### config.mk
export PLATFORM = ihp-sg13g2
export DESIGN_NAME = if_fetch_stage
export DESIGN_NICKNAME = d
export VERILOG_FILES = /design/src/rtl/if_fetch_stage.sv
export SDC_FILE = /design/constraint.sdc
export NUM_CORES = 1
export LEC_CHECK = 0
export BUFFER_PORTS_ARGS = -buffer_cell sg13g2_buf_1
export CAP_MARGIN = 20
export CORE_MARGIN = 24
export CORE_UTILIZATION = 48
export CTS_CLUSTER_DIAMETER = 120
export DETAILED_ROUTE_END_ITERATION = 7
export PLACE_DENSITY = 0.79
export SYNTH_ARGS = -nofsm -noshare
export SYNTH_HDL_FRONTEND = slang
export SYNTH_SLANG_ARGS = --single-unit
### constraint.sdc
create_clock -name clk -period 2.6 [get_ports clk]
set_input_delay 0.13 -clock clk [delete_from_list [all_inputs] [get_ports clk]]
set_output_delay 0.13 -clock clk [all_outputs]
set_load 0.01 [all_outputs]
### src/rtl/if_fetch_stage.sv
// Instruction-fetch stage: owns the PC and the IF/ID register, and fetches over a
// req/gnt/rvalid memory port with at most one request outstanding.
module if_fetch_stage #(
    parameter int unsigned     XLEN     = 32,
    parameter logic [XLEN-1:0] RESET_PC = '0,
    parameter logic [XLEN-1:0] NOP_INSN = 32'h0000_0013
) (
    input  logic            clk,
    input  logic            rst,
    input  logic            stall,
    input  logic            flush,
    input  logic [XLEN-1:0] redirect_pc,
    output logic            imem_req,
    output logic [XLEN-1:0] imem_addr,
    input  logic            imem_gnt,
    input  logic            imem_rvalid,
    input  logic [XLEN-1:0] imem_rdata,
    output logic [XLEN-1:0] if_pc_out,
    output logic            id_valid,
    output logic [XLEN-1:0] id_pc,
    output logic [XLEN-1:0] id_instruction
);

    typedef enum logic [1:0] {
        StReq  = 2'd0,
        StWait = 2'd1,
        StFull = 2'd2
    } state_e;

    state_e          state_q;
    logic [XLEN-1:0] pc_q;
    logic [XLEN-1:0] insn_buf_q;
    logic            drop_q;
    logic            id_valid_q;
    logic [XLEN-1:0] id_pc_q;
    logic [XLEN-1:0] id_insn_q;

    logic            from_mem;
    logic            from_buf;
    logic            deliver;
    logic            id_load;
    logic [XLEN-1:0] deliver_insn;
    logic [XLEN-1:0] pc_inc;

    // Request is decoded from registered state only; reset gates it off immediately.
    assign imem_req       = ~rst & (state_q == StReq);
    assign imem_addr      = pc_q;
    assign if_pc_out      = pc_q;
    assign id_valid       = id_valid_q;
    assign id_pc          = id_pc_q;
    assign id_instruction = id_insn_q;

    always_comb begin
        from_mem     = (state_q == StWait) && imem_rvalid && !drop_q;
        from_buf     = (state_q == StFull);
        deliver      = !flush && !stall && (from_mem || from_buf);
        deliver_insn = from_buf ? insn_buf_q : imem_rdata;
        // IF/ID is rewritten every cycle unless decode is stalled; flush always bubbles it.
        id_load      = flush || !stall;
        pc_inc       = pc_q + XLEN'(4);
    end

    always_ff @(posedge clk or posedge rst) begin
        if (rst) begin
            state_q    <= StReq;
            pc_q       <= RESET_PC;
            insn_buf_q <= '0;
            drop_q     <= 1'b0;
            id_valid_q <= 1'b0;
            id_pc_q    <= '0;
            id_insn_q  <= NOP_INSN;
        end else begin
            if (id_load) begin
                id_valid_q <= deliver;
                id_pc_q    <= pc_q;
                id_insn_q  <= deliver ? deliver_insn : NOP_INSN;
            end

            if (flush) begin
                pc_q <= redirect_pc;
            end else if (deliver) begin
                pc_q <= pc_inc;
            end

            if (flush) begin
                case (state_q)
                    StReq: begin
                        // A grant in the flush cycle fetches a wrong-path address.
                        if (imem_gnt) begin
                            state_q <= StWait;
                            drop_q  <= 1'b1;
                        end
                    end
                    StWait: begin
                        if (imem_rvalid) begin
                            state_q <= StReq;
                            drop_q  <= 1'b0;
                        end else begin
                            drop_q  <= 1'b1;
                        end
                    end
                    default: begin
                        state_q <= StReq;
                    end
                endcase
            end else begin
                case (state_q)
                    StReq: begin
                        if (imem_gnt) begin
                            state_q <= StWait;
                        end
                    end
                    StWait: begin
                        if (imem_rvalid) begin
                            if (drop_q) begin
                                drop_q  <= 1'b0;
                                state_q <= StReq;
                            end else if (!stall) begin
                                state_q <= StReq;
                            end else begin
                                insn_buf_q <= imem_rdata;
                                state_q    <= StFull;
                            end
                        end
                    end
                    StFull: begin
                        if (!stall) begin
                            state_q <= StReq;
                        end
                    end
                    default: begin
                        state_q <= StReq;
                    end
                endcase
            end
        end
    end

endmodule

# == Word-level counts from Yosys, hierarchy flattened ==
# Index checks and enable logic that the tools add are counted.
# totals
out_inout_bits,130
inputBits,70
ff_bits,132
# classes
n_reduce_logical,17
bitwise_logic,4
n_eq_ne,5
add_sub_neg,1
mux,19
# op_table
op,n
$mux W32,4
$add A32 B3 Y32 const B,1
$mux W2,7
$reduce_bool A2 Y1,4
$ne A3 B3 Y1 const B,2
$pmux W2 S3,1
$mux W1,5
$reduce_and A5 Y1,1
$logic_and A1 B1 Y1,4
$pmux W2 S2,1
$reduce_and A4 Y1,1
$logic_not A1 Y1,3
$not A1 Y1,3
$eq A2 B1 Y1 const B,1
$eq A2 B2 Y1 const B,1
$logic_not A2 Y1,1
$logic_or A1 B1 Y1,2
$ne A2 B2 Y1 const B,1
$pmux W1 S2,1
$reduce_and A2 Y1,1
$and A1 B1 Y1,1

# == Longest topological paths before layout ==
# Gate-level depths: netlist of the first run.
# logic_depth
word_depth,7
depth_mapped,8
depth_no_buf,5

# == Least setup slack after synthesis of the first run ==
# Ideal clock, no wire load.
# synth_timing
path_type,reg2reg
from,register pc_q[14] (netlist: if_pc_out[14])
to,register pc_q[26] (netlist: if_pc_out[26])
arrival_ns,1.247
path_stages_with_launch,9
setup_time_ns,0.121
n_path_buf,3
path_slack_ns,1.232
required_time_ns,2.479
cell_sequence,dfrbpq_1 > buf_8 > nand4_1 > nor4_2 > nand4_1 > buf_4 > buf_16 > or4_1 > nand3_1
# synth_via
elab_chain_len,3
# synth_rtl
element,line,text
"start, declared",31,logic [XLEN-1:0] pc_q;
"start signal, assigned",80,pc_q <= redirect_pc;
"start signal, assigned",82,pc_q <= pc_inc;
$add A32 B3 Y32,60,pc_inc = pc_q + XLEN'(4);
$mux W32,81,end else if (deliver) begin
$mux W32,79,if (flush) begin
# Every way passes these cells. The select of a mux whose other input is x is not followed.
# A chain may end at the register's enable or synchronous reset.

# == Worst setup path in the final report of the first run ==
# layout_timing
from,register state_q[0]
to,register id_insn_q[2] (netlist: id_instruction[2])
# layout_via
elab_chain_len,6
# layout_rtl
element,line,text
"start, declared",30,state_e state_q;
"start signal, assigned",65,state_q <= StReq;
"start signal, assigned",90,state_q <= StWait;
"start signal, assigned",96,state_q <= StReq;
$eq A2 B1 Y1,54,from_mem = (state_q == StWait) && imem_rvalid && !drop_q;
$logic_and A1 B1 Y1 (2 in a row),54,
$logic_or A1 B1 Y1,56,deliver = !flush && !stall && (from_mem || from_buf);
$logic_and A1 B1 Y1,56,
$mux W32 *,76,id_insn_q <= deliver ? deliver_insn : NOP_INSN;
"end signal, assigned",76,
"end, declared",36,logic [XLEN-1:0] id_insn_q;
# Mark *: on every way between the ends. The rest lies on a longest branch, timed or not.

==> results of run 1 <==
==> stage by stage <==
step	worst slack (ns)	instance area (um2)	hold slack, ns	total power [uW]
final	0.6832	15230	0.09263	6616
after global routing	0.5265	15230	0.06411	6830
after CTS	0.6898	15210	0.001403	6634
after detailed placement	0.6923	12640	0.2818	3991
after global placement	0.8136	12640	0.2726	3956
after floorplan	0.006406	11300	0.2294	3761
==> final cells by class <==
class / instances / area share [%]
clock buffers: 49 / 9.879
multi-input cells: 339 / 27.63
flip-flops and latches: 132 / 42.47
clock inverters: 4 / 0.1430
repair buffers: 329 / 19.55
inverters: 9 / 0.3217
==> worst max-delay path, cell delays in order (launching register included) <==
cell and delay (ns):
dfrbpq_1 0.22, nand3b_1 0.17, o21ai_1 0.33, and2_1 0.21
nor2b_1 0.30, buf_1 0.24, buf_1 0.20, a21o_1 0.15
==> power by group <==
| part | internal, uW | switching (uW) | total (uW) |
|---|---|---|---|
| logic | 353 | 296 | 649 |
| clock network | 1830 | 748 | 2570 |
| registers | 3230 | 163 | 3390 |
| total | 5410 | 1210 | 6620 |
==> synthesized netlist by cell type <==
library cell | number | area, um2
or4_1 | 11 | 159.7
nand2b_1 | 3 | 27.22
inv_1 | 9 | 48.99
a21o_1 | 31 | 393.7
buf_16 | 1 | 45.36
or3_1 | 1 | 12.70
and4_1 | 2 | 29.03
o21ai_1 | 30 | 272.2
a22oi_1 | 5 | 54.24
nand4_1 | 16 | 174.2
nor3_1 | 3 | 27.22
buf_1 | 66 | 479.0
xnor2_1 | 2 | 29.03
nand3_1 | 20 | 181.4
nor2b_1 | 8 | 72.58
and3_1 | 2 | 25.40
and2_1 | 39 | 353.8
dfrbpq_1 | 132 | 6467
a21oi_1 | 1 | 9.072
nor4_2 | 1 | 21.77
mux2_1 | 95 | 1724
buf_4 | 1 | 14.52
nand3b_1 | 3 | 38.10
nand2_1 | 41 | 297.6
buf_8 | 1 | 23.59
nor2_1 | 8 | 58.06
xor2_1 | 17 | 246.8
buf_2 | 2 | 18.14
==> worst max path at each step <==
stage	start	endpoint	cells past startpoint	slack [ns]
final	state_q[0]$_DFFE_PP0P_	id_instruction[2]$_DFFE_PP0P_	7	0.68
after CTS	state_q[0]$_DFFE_PP0P_	id_instruction[2]$_DFFE_PP0P_	7	0.69
after floorplan	rst	drop_q$_DFFE_PP0P_	1	0.006
after global routing	state_q[0]$_DFFE_PP0P_	id_instruction[2]$_DFFE_PP0P_	7	0.53
after global placement	state_q[0]$_DFFE_PP0P_	id_instruction[5]$_DFFE_PP0P_	7	0.81
after detailed placement	state_q[0]$_DFFE_PP0P_	id_instruction[2]$_DFFE_PP0P_	7	0.69
==> flip-flops by register name (all words and copies together) (netlist names) <==
signal and count:
id_valid 1, id_pc 32, if_pc_out 32, state_q 2
id_instruction 32, drop_q 1, insn_buf_q 32
==> what timing repair did <==
item | CTS | global route
setup buffers | 0 | 0
hold buffers | 64 | 1
endpoints found under the hold margin | 64 | 1
==> placed cells by master (no fill, tap or decap), types with 3 or more instances in the layout <==
cell and count:
a21o_1 31, a22oi_1 5, and2_1 39, buf_1 264
buf_16 16, buf_8 33, dfrbpq_1 132, dlygate4sd3_1 65
inv_1 13, mux2_1 95, nand2_1 41, nand2b_1 3
nand3_1 20, nand3b_1 3, nand4_1 16, nor2_1 8
nor2b_1 8, nor3_1 3, o21ai_1 30, or4_1 11
xor2_1 17
==> layer usage <==
metal   vias up  global-route usage, %
Metal1     2601                      -
Metal2     2479                  23.33
Metal3      107                  14.23
Metal4        2                 0.1548
Metal5        -                      0
==> logic make-up after synthesis <==
group / share of synthesized area (%)
xor gates and xnor gates: 2.440
buffers and inverters: 5.570
AOI/OAI and AO/OA: 6.451
DFF: 57.21
muxes: 15.25
and+or+nand+nor: 13.08
==> flow_summary_export.csv, run 1 <==
group,metric,value,unit
outcome,status,"finished with violations",
outcome,violations,"fanout limit",
sta,setup_viol,0,
global_routing,grt_pass1_wl,41.55,mm
hold_path,hold_end,"id_pc[2]$_DFFE_PP0P_",
logic_synthesis,yosysWarnings,1,
route,drcViolationCount,0,
sta,drv_fanout,1,
hold_path,hold_path_class,"in -> reg",
route,drt_iter0_drc,301,
logic_synthesis,netlist_area,11300,um2
floorplan,coreArea,22570,um2
floorplan,fp.dieW,201.5,um
route,drt_pass1_iterations,5,
setup_path,worstPathRequired,2.84,ns
sta,slew_viol_final,0,
power_and_ir_drop,power_density,434.5,nW/um2
setup_path,r2r_end,"id_instruction[2]$_DFFE_PP0P_",
floorplan,initial_utilization,50.08,%
global_routing,grt_antenna_before_repair,0,
route,wl,27.71,mm
route,wire_per_inst,32.15,um
finish,fin_cells,862,
route,wl_metal2,14.99,mm
setup_path,end_kind,"flop",
setup_path,rrSetupSlack,0.68,ns
place,routabilityCongestion,0.6029,
finish,layout-drive-gt1-share,5.800,%
floorplan,tap_cells,0,
finish,area_growth_syn_to_layout,34.70,%
power_and_ir_drop,ir_drop,6.427,mV
sta,clock.fmax,521.7,MHz
sta,hold_viol,0,
clock_network,root_buffer,"buf_8",
logic_synthesis,ys_ff_latch,132,
floorplan,core.rowCount,39,
clock_network,cts_buffer_depth,3,
place,dp.cells,744,
route,wl_metal4,534,um
clock_network,clock_latency,0.37,ns
sta,fin_crit_sh,73.72,%
global_routing,grt_max_degree,17,
logic_synthesis,synth_nets,621,
route,vias_per_cell,6.020,
sta,worst-slew-pin-transition,0.5482,ns
sta,slew_headroom,78.14,%
clock_network,cts.repair.resized,0,
finish,fin_nets,930,
finish,finalCoreUtilization,67.45,%
sta,min_period,1.917,ns
job,cap_violations,0,
finish,seq_area,6467,um2
setup_path,crit_fanout,8,
hold_path,min_path_cells,3,
finish,diodes,0,
place,place_hpwl,20.51,mm
floorplan,fp.dieH,201.5,um
route,vias,5189,
global_routing,grt.overflow.total,0,
sta,setup-tns-final,0,ns
logic_synthesis,syn_inst,551,
route,highest_layer,"Metal5",
floorplan,dieArea,40590,um2
clock_network,cts_tree,"built",
clock_network,cts.sinks,132,
setup_path,critPathKind,"reg -> reg",
clock_network,htree_levels,5,
place,port-buffer-count,199,
sta,rsz0062_at_grt,"no",
setup_path,rr_worst_depth,7,
global_routing,track_usage,9.174,%
logic_synthesis,avgSynthCellArea,20.51,um2
hold_path,min_from,"stall",
global_routing,grt_pass1_vias,5602,
setup_path,r2r_start,"state_q[0]$_DFFE_PP0P_",
setup_path,worstPathArrival,2.16,ns
route,detail-route-antenna-nets,0,
floorplan,num_io_pins,200,
sta,fin_skew,0.01344,ns
route,dr_wl_metal3,12.17,mm
logic_synthesis,ys_types,28,
logic_synthesis,seq_area_frac_synth,57.21,%
finish,multi_input_area,4208,um2
clock_network,path_clk_slew,0.02,ns
setup_path,critPathLaunchType,"flop",
power_and_ir_drop,leakage,0.5967,uW
finish,nFillCells,986,
clock_network,cts_buffers,49,
Power figures use the tool's default switching activity.
==> run 2, diff against run 1 <==
--- a/config.mk
+++ b/config.mk
@@ -5,13 +5,14 @@
 export SDC_FILE = /design/constraint.sdc
 export NUM_CORES = 1
 export LEC_CHECK = 0
+export ABC_AREA = 1
 export BUFFER_PORTS_ARGS = -buffer_cell sg13g2_buf_1
 export CAP_MARGIN = 20
 export CORE_MARGIN = 24
-export CORE_UTILIZATION = 48
+export CORE_UTILIZATION = 47
 export CTS_CLUSTER_DIAMETER = 120
 export DETAILED_ROUTE_END_ITERATION = 7
-export PLACE_DENSITY = 0.79
+export PLACE_DENSITY = 0.78
 export SYNTH_ARGS = -nofsm -noshare
 export SYNTH_HDL_FRONTEND = slang
 export SYNTH_SLANG_ARGS = --single-unit
==> constraint.sdc (replaced) <==
create_clock -name clk -period 1.7 [get_ports clk]
set_input_delay 0.085 -clock clk [delete_from_list [all_inputs] [get_ports clk]]
set_output_delay 0.085 -clock clk [all_outputs]
set_load 0.01 [all_outputs]
==> run 2 against run 1 <==
Against the previous run:
- the run ends with fanout limit, setup timing unresolved
- utilization increased by 1.4 points
- non-clock buffer count is 64 higher
- wire length increased by 5.4%
- combinational power rose by 62%
- global-route usage grew 0.54 points
- die area decreased by 0.28%
- largest power group unchanged
==> flow_summary_export.csv, run 2 <==
group,metric,value,unit
logic_synthesis,synth.top_cells.by_count,"132 x dfrbpq_1, 88 x o21ai_1, 72 x buf_1",
sta,rsz0062_at_grt,"yes",
sta,setup_ws,-0.3937,ns
logic_synthesis,yosys-top-cells-area,"dfrbpq_1 59%, o21ai_1 7.2%, a21oi_1 5.0%, buf_1 4.7%, nand2_1 4.7%",
logic_synthesis,netlist_area,11030,um2
setup_path,max_stage_delay,0.19,ns
sta,hold_viol,0,
clock_network,cts.sinks,132,
logic_synthesis,ys_ff_latch,132,
floorplan,coreArea,22570,um2
setup_path,worstPathRequired,1.94,ns
finish,fin_nets,1117,
power_and_ir_drop,ir_drop,5.155,mV
finish,fin_cells,1049,
power_and_ir_drop,leakage,0.5745,uW
sta,drv_fanout,1,
route,wl_metal4,787,um
hold_path,min_from,"stall",
power_and_ir_drop,power,10160,uW
clock_network,root_buffer,"buf_8",
logic_synthesis,synth_top_area_cell,"dfrbpq_1",
setup_path,rrSetupSlack,-0.39,ns
sta,slew_headroom,88.81,%
logic_synthesis,ys_types,22,
route,drt_pass1_iterations,4,
hold_path,hold_path_class,"in -> reg",
logic_synthesis,avgSynthCellArea,16.31,um2
clock_network,cts_buffer_depth,3,
logic_synthesis,synthFlopType,"dfrbpq_1",
sta,worst-slew-pin-transition,0.2806,ns
floorplan,fp.dieH,201.2,um
global_routing,grt_max_degree,17,
finish,nFillCells,987,
global_routing,grt_pass1_vias,6130,
place,port-buffer-count,199,
route,wl,29.22,mm
setup_path,rr_worst_depth,15,
floorplan,fp.dieW,201.2,um
setup_path,cpMostUsedCell,"nor3_2",
setup_path,crit_end,"if_pc_out[31]$_DFFE_PP0P_",
logic_synthesis,syn_inst,676,
route,vias,6065,
finish,layout.cells.most_common,"buf_1",
clock_network,clock_latency,0.36,ns
route,drt_iter0_drc,492,
setup_path,crit_fanout,6,
global_routing,grt.overflow.total,0,
route,dr_wl_metal3,12.89,mm
logic_synthesis,seq_area_frac_synth,58.64,%
floorplan,tap_cells,0,
setup_path,crit_start,"if_pc_out[4]$_DFFE_PP0P_",
setup_path,critPathLaunchType,"flop",
floorplan,initial_utilization,48.85,%
sta,slew_viol_final,0,
clock_network,path_clk_slew,0.02,ns
clock_network,htree_levels,5,
global_routing,track_usage,9.712,%
finish,mostFrequentLayoutCells,"316 x buf_1, 132 x dfrbpq_1, 88 x o21ai_1",
route,wl_metal2,15.54,mm
sta,min_period,2.094,ns
setup_path,r2r_end,"if_pc_out[31]$_DFFE_PP0P_",
logic_synthesis,synth_top_cell_area_share,58.64,%
global_routing,grt_antenna_before_repair,0,
clock_network,cts_buffers,49,
logic_synthesis,yosysMostFrequentCell,"dfrbpq_1",
route,detail-route-antenna-nets,0,
setup_path,r2r_start,"if_pc_out[4]$_DFFE_PP0P_",
route,highest_layer,"Metal4",
floorplan,core.rowCount,39,
power_and_ir_drop,power_density,653.3,nW/um2
clock_network,cts_tree,"built",
sta,clock.fmax,477.6,MHz
setup_path,critPathKind,"reg -> reg",
setup_path,crit_slowest_cell,"nand4_1",
outcome,status,"finished with violations",
global_routing,grt_pass1_wl,44.42,mm
finish,diodes,0,
place,place_hpwl,20.46,mm
finish,layout-drive-gt1-share,6.482,%
finish,area_growth_syn_to_layout,41.03,%
setup_path,worstPathArrival,2.33,ns
sta,setup_viol,11,
sta,fin_crit_sh,123.2,%
hold_path,min_path_cells,3,
route,wire_per_inst,27.85,um
sta,fin_skew,0.005305,ns
route,drcViolationCount,0,
setup_path,path_cells,"nand3_1, nor3_2, nand4_1, nor3_2, nand4_1, nor3_2, nand4_1, nor3_2, nand4_1, nor3_2, buf_8, nand3_1, nand2_1, nand3_1, nand2_1",
place,routabilityCongestion,0.5950,
job,cap_violations,0,
setup_path,end_kind,"flop",
place,dp.cells,913,
logic_synthesis,synth_nets,746,
route,vias_per_cell,5.782,
floorplan,dieArea,40470,um2
floorplan,num_io_pins,200,
outcome,violations,"fanout limit, setup timing",
logic_synthesis,yosysWarnings,1,
## run 2: cell types whose count changed in the layout (fill, tap and decap cells not counted), moves of 11 or more
cell / delta
a22oi_1: +20
buf_1: +52
nand2_1: +28
nor2_1: +56
mux2_1: -85
o21ai_1: +58
a21o_1: -31
xor2_1: -16
inv_1: +59
a21oi_1: +59
and2_1: -39
nand3_1: +31
or4_1: -11
## run 2: what timing repair did
action                                  CTS  global route
gates cloned                              0             0
endpoints found under the setup margin   10            16
pin swaps                                 7             6
hold buffers                             70             0
resized for setup                         6             4
setup buffers                            32             8
hold endpoints to repair                 85             0
## run 2: cell type report
cell class	count	area, um2	area share, %
timing repair buffer	393	3520	22.63
clock buffer	49	1504	9.671
inverter	70	384.7	2.473
clock inverter	4	21.77	0.1400
multi-input combinational	401	3656	23.51
sequential	132	6467	41.58
## run 2: through the flow
step | cell area (um2) | setup WS, ns | utilization, % | TNS [ns] | hold WS [ns]
2_1_floorplan | 11030 | -0.7917 | - | -6.753 | 0.1612
3_3_place_gp | 12760 | -0.2789 | 56.51 | -1.518 | 0.2436
3_5_place_dp | 12760 | -0.3802 | 56.51 | -2.359 | 0.2469
4_1_cts | 15640 | -0.3226 | 69.27 | -3.777 | 0.01791
5_1_grt | 15550 | -0.5772 | 68.90 | -5.094 | 0.03229
6_report | 15550 | -0.3937 | 68.90 | -2.765 | 0.02265
## run 2: kinds of logic (layout without fill, tap and decap cells)
kind of cell,count (synthesis),after routing,share of synthesized area (%)
AOI/OAI and AO/OA,175,175,14.85
xor gates and xnor gates,7,7,0.9214
buffers and inverters,143,516,8.326
DFF,132,132,58.64
muxes,11,11,1.826
and+or+nand+nor,208,208,15.43
## run 2: metal layers
metal | vias up | track usage [%]
Metal1 | 3094 | -
Metal2 | 2810 | 25.10
Metal3 | 161 | 14.80
Metal4 | 0 | 0.08869
Metal5 | - | 0
## run 2: worst min path at each step
stage / to / slack [ns]
after floorplan: state_q[0]$_DFFE_PP0P_ / 0.16
after global placement: state_q[0]$_DFFE_PP0P_ / 0.24
after detailed placement: if_pc_out[1]$_DFFE_PP0P_ / 0.25
after CTS: id_instruction[18]$_DFFE_PP0P_ / 0.02
after global routing: id_instruction[18]$_DFFE_PP0P_ / 0.03
final: id_instruction[18]$_DFFE_PP0P_ / 0.02
## run 2: where the power goes
group	total [uW]	switching [uW]	internal [uW]
clock	3940	1150	2790
combinational	1050	601	449
sequential	5170	218	4950
total	10200	1970	8190
## run 2: critical path, delay by kind of cell (launching register included)
| family | cells | cell delay [ns] |
|---|---|---|
| flip-flops | 1 | 0.18 |
| buffers and inverters | 1 | 0.12 |
| AND/OR/NAND/NOR | 14 | 1.69 |
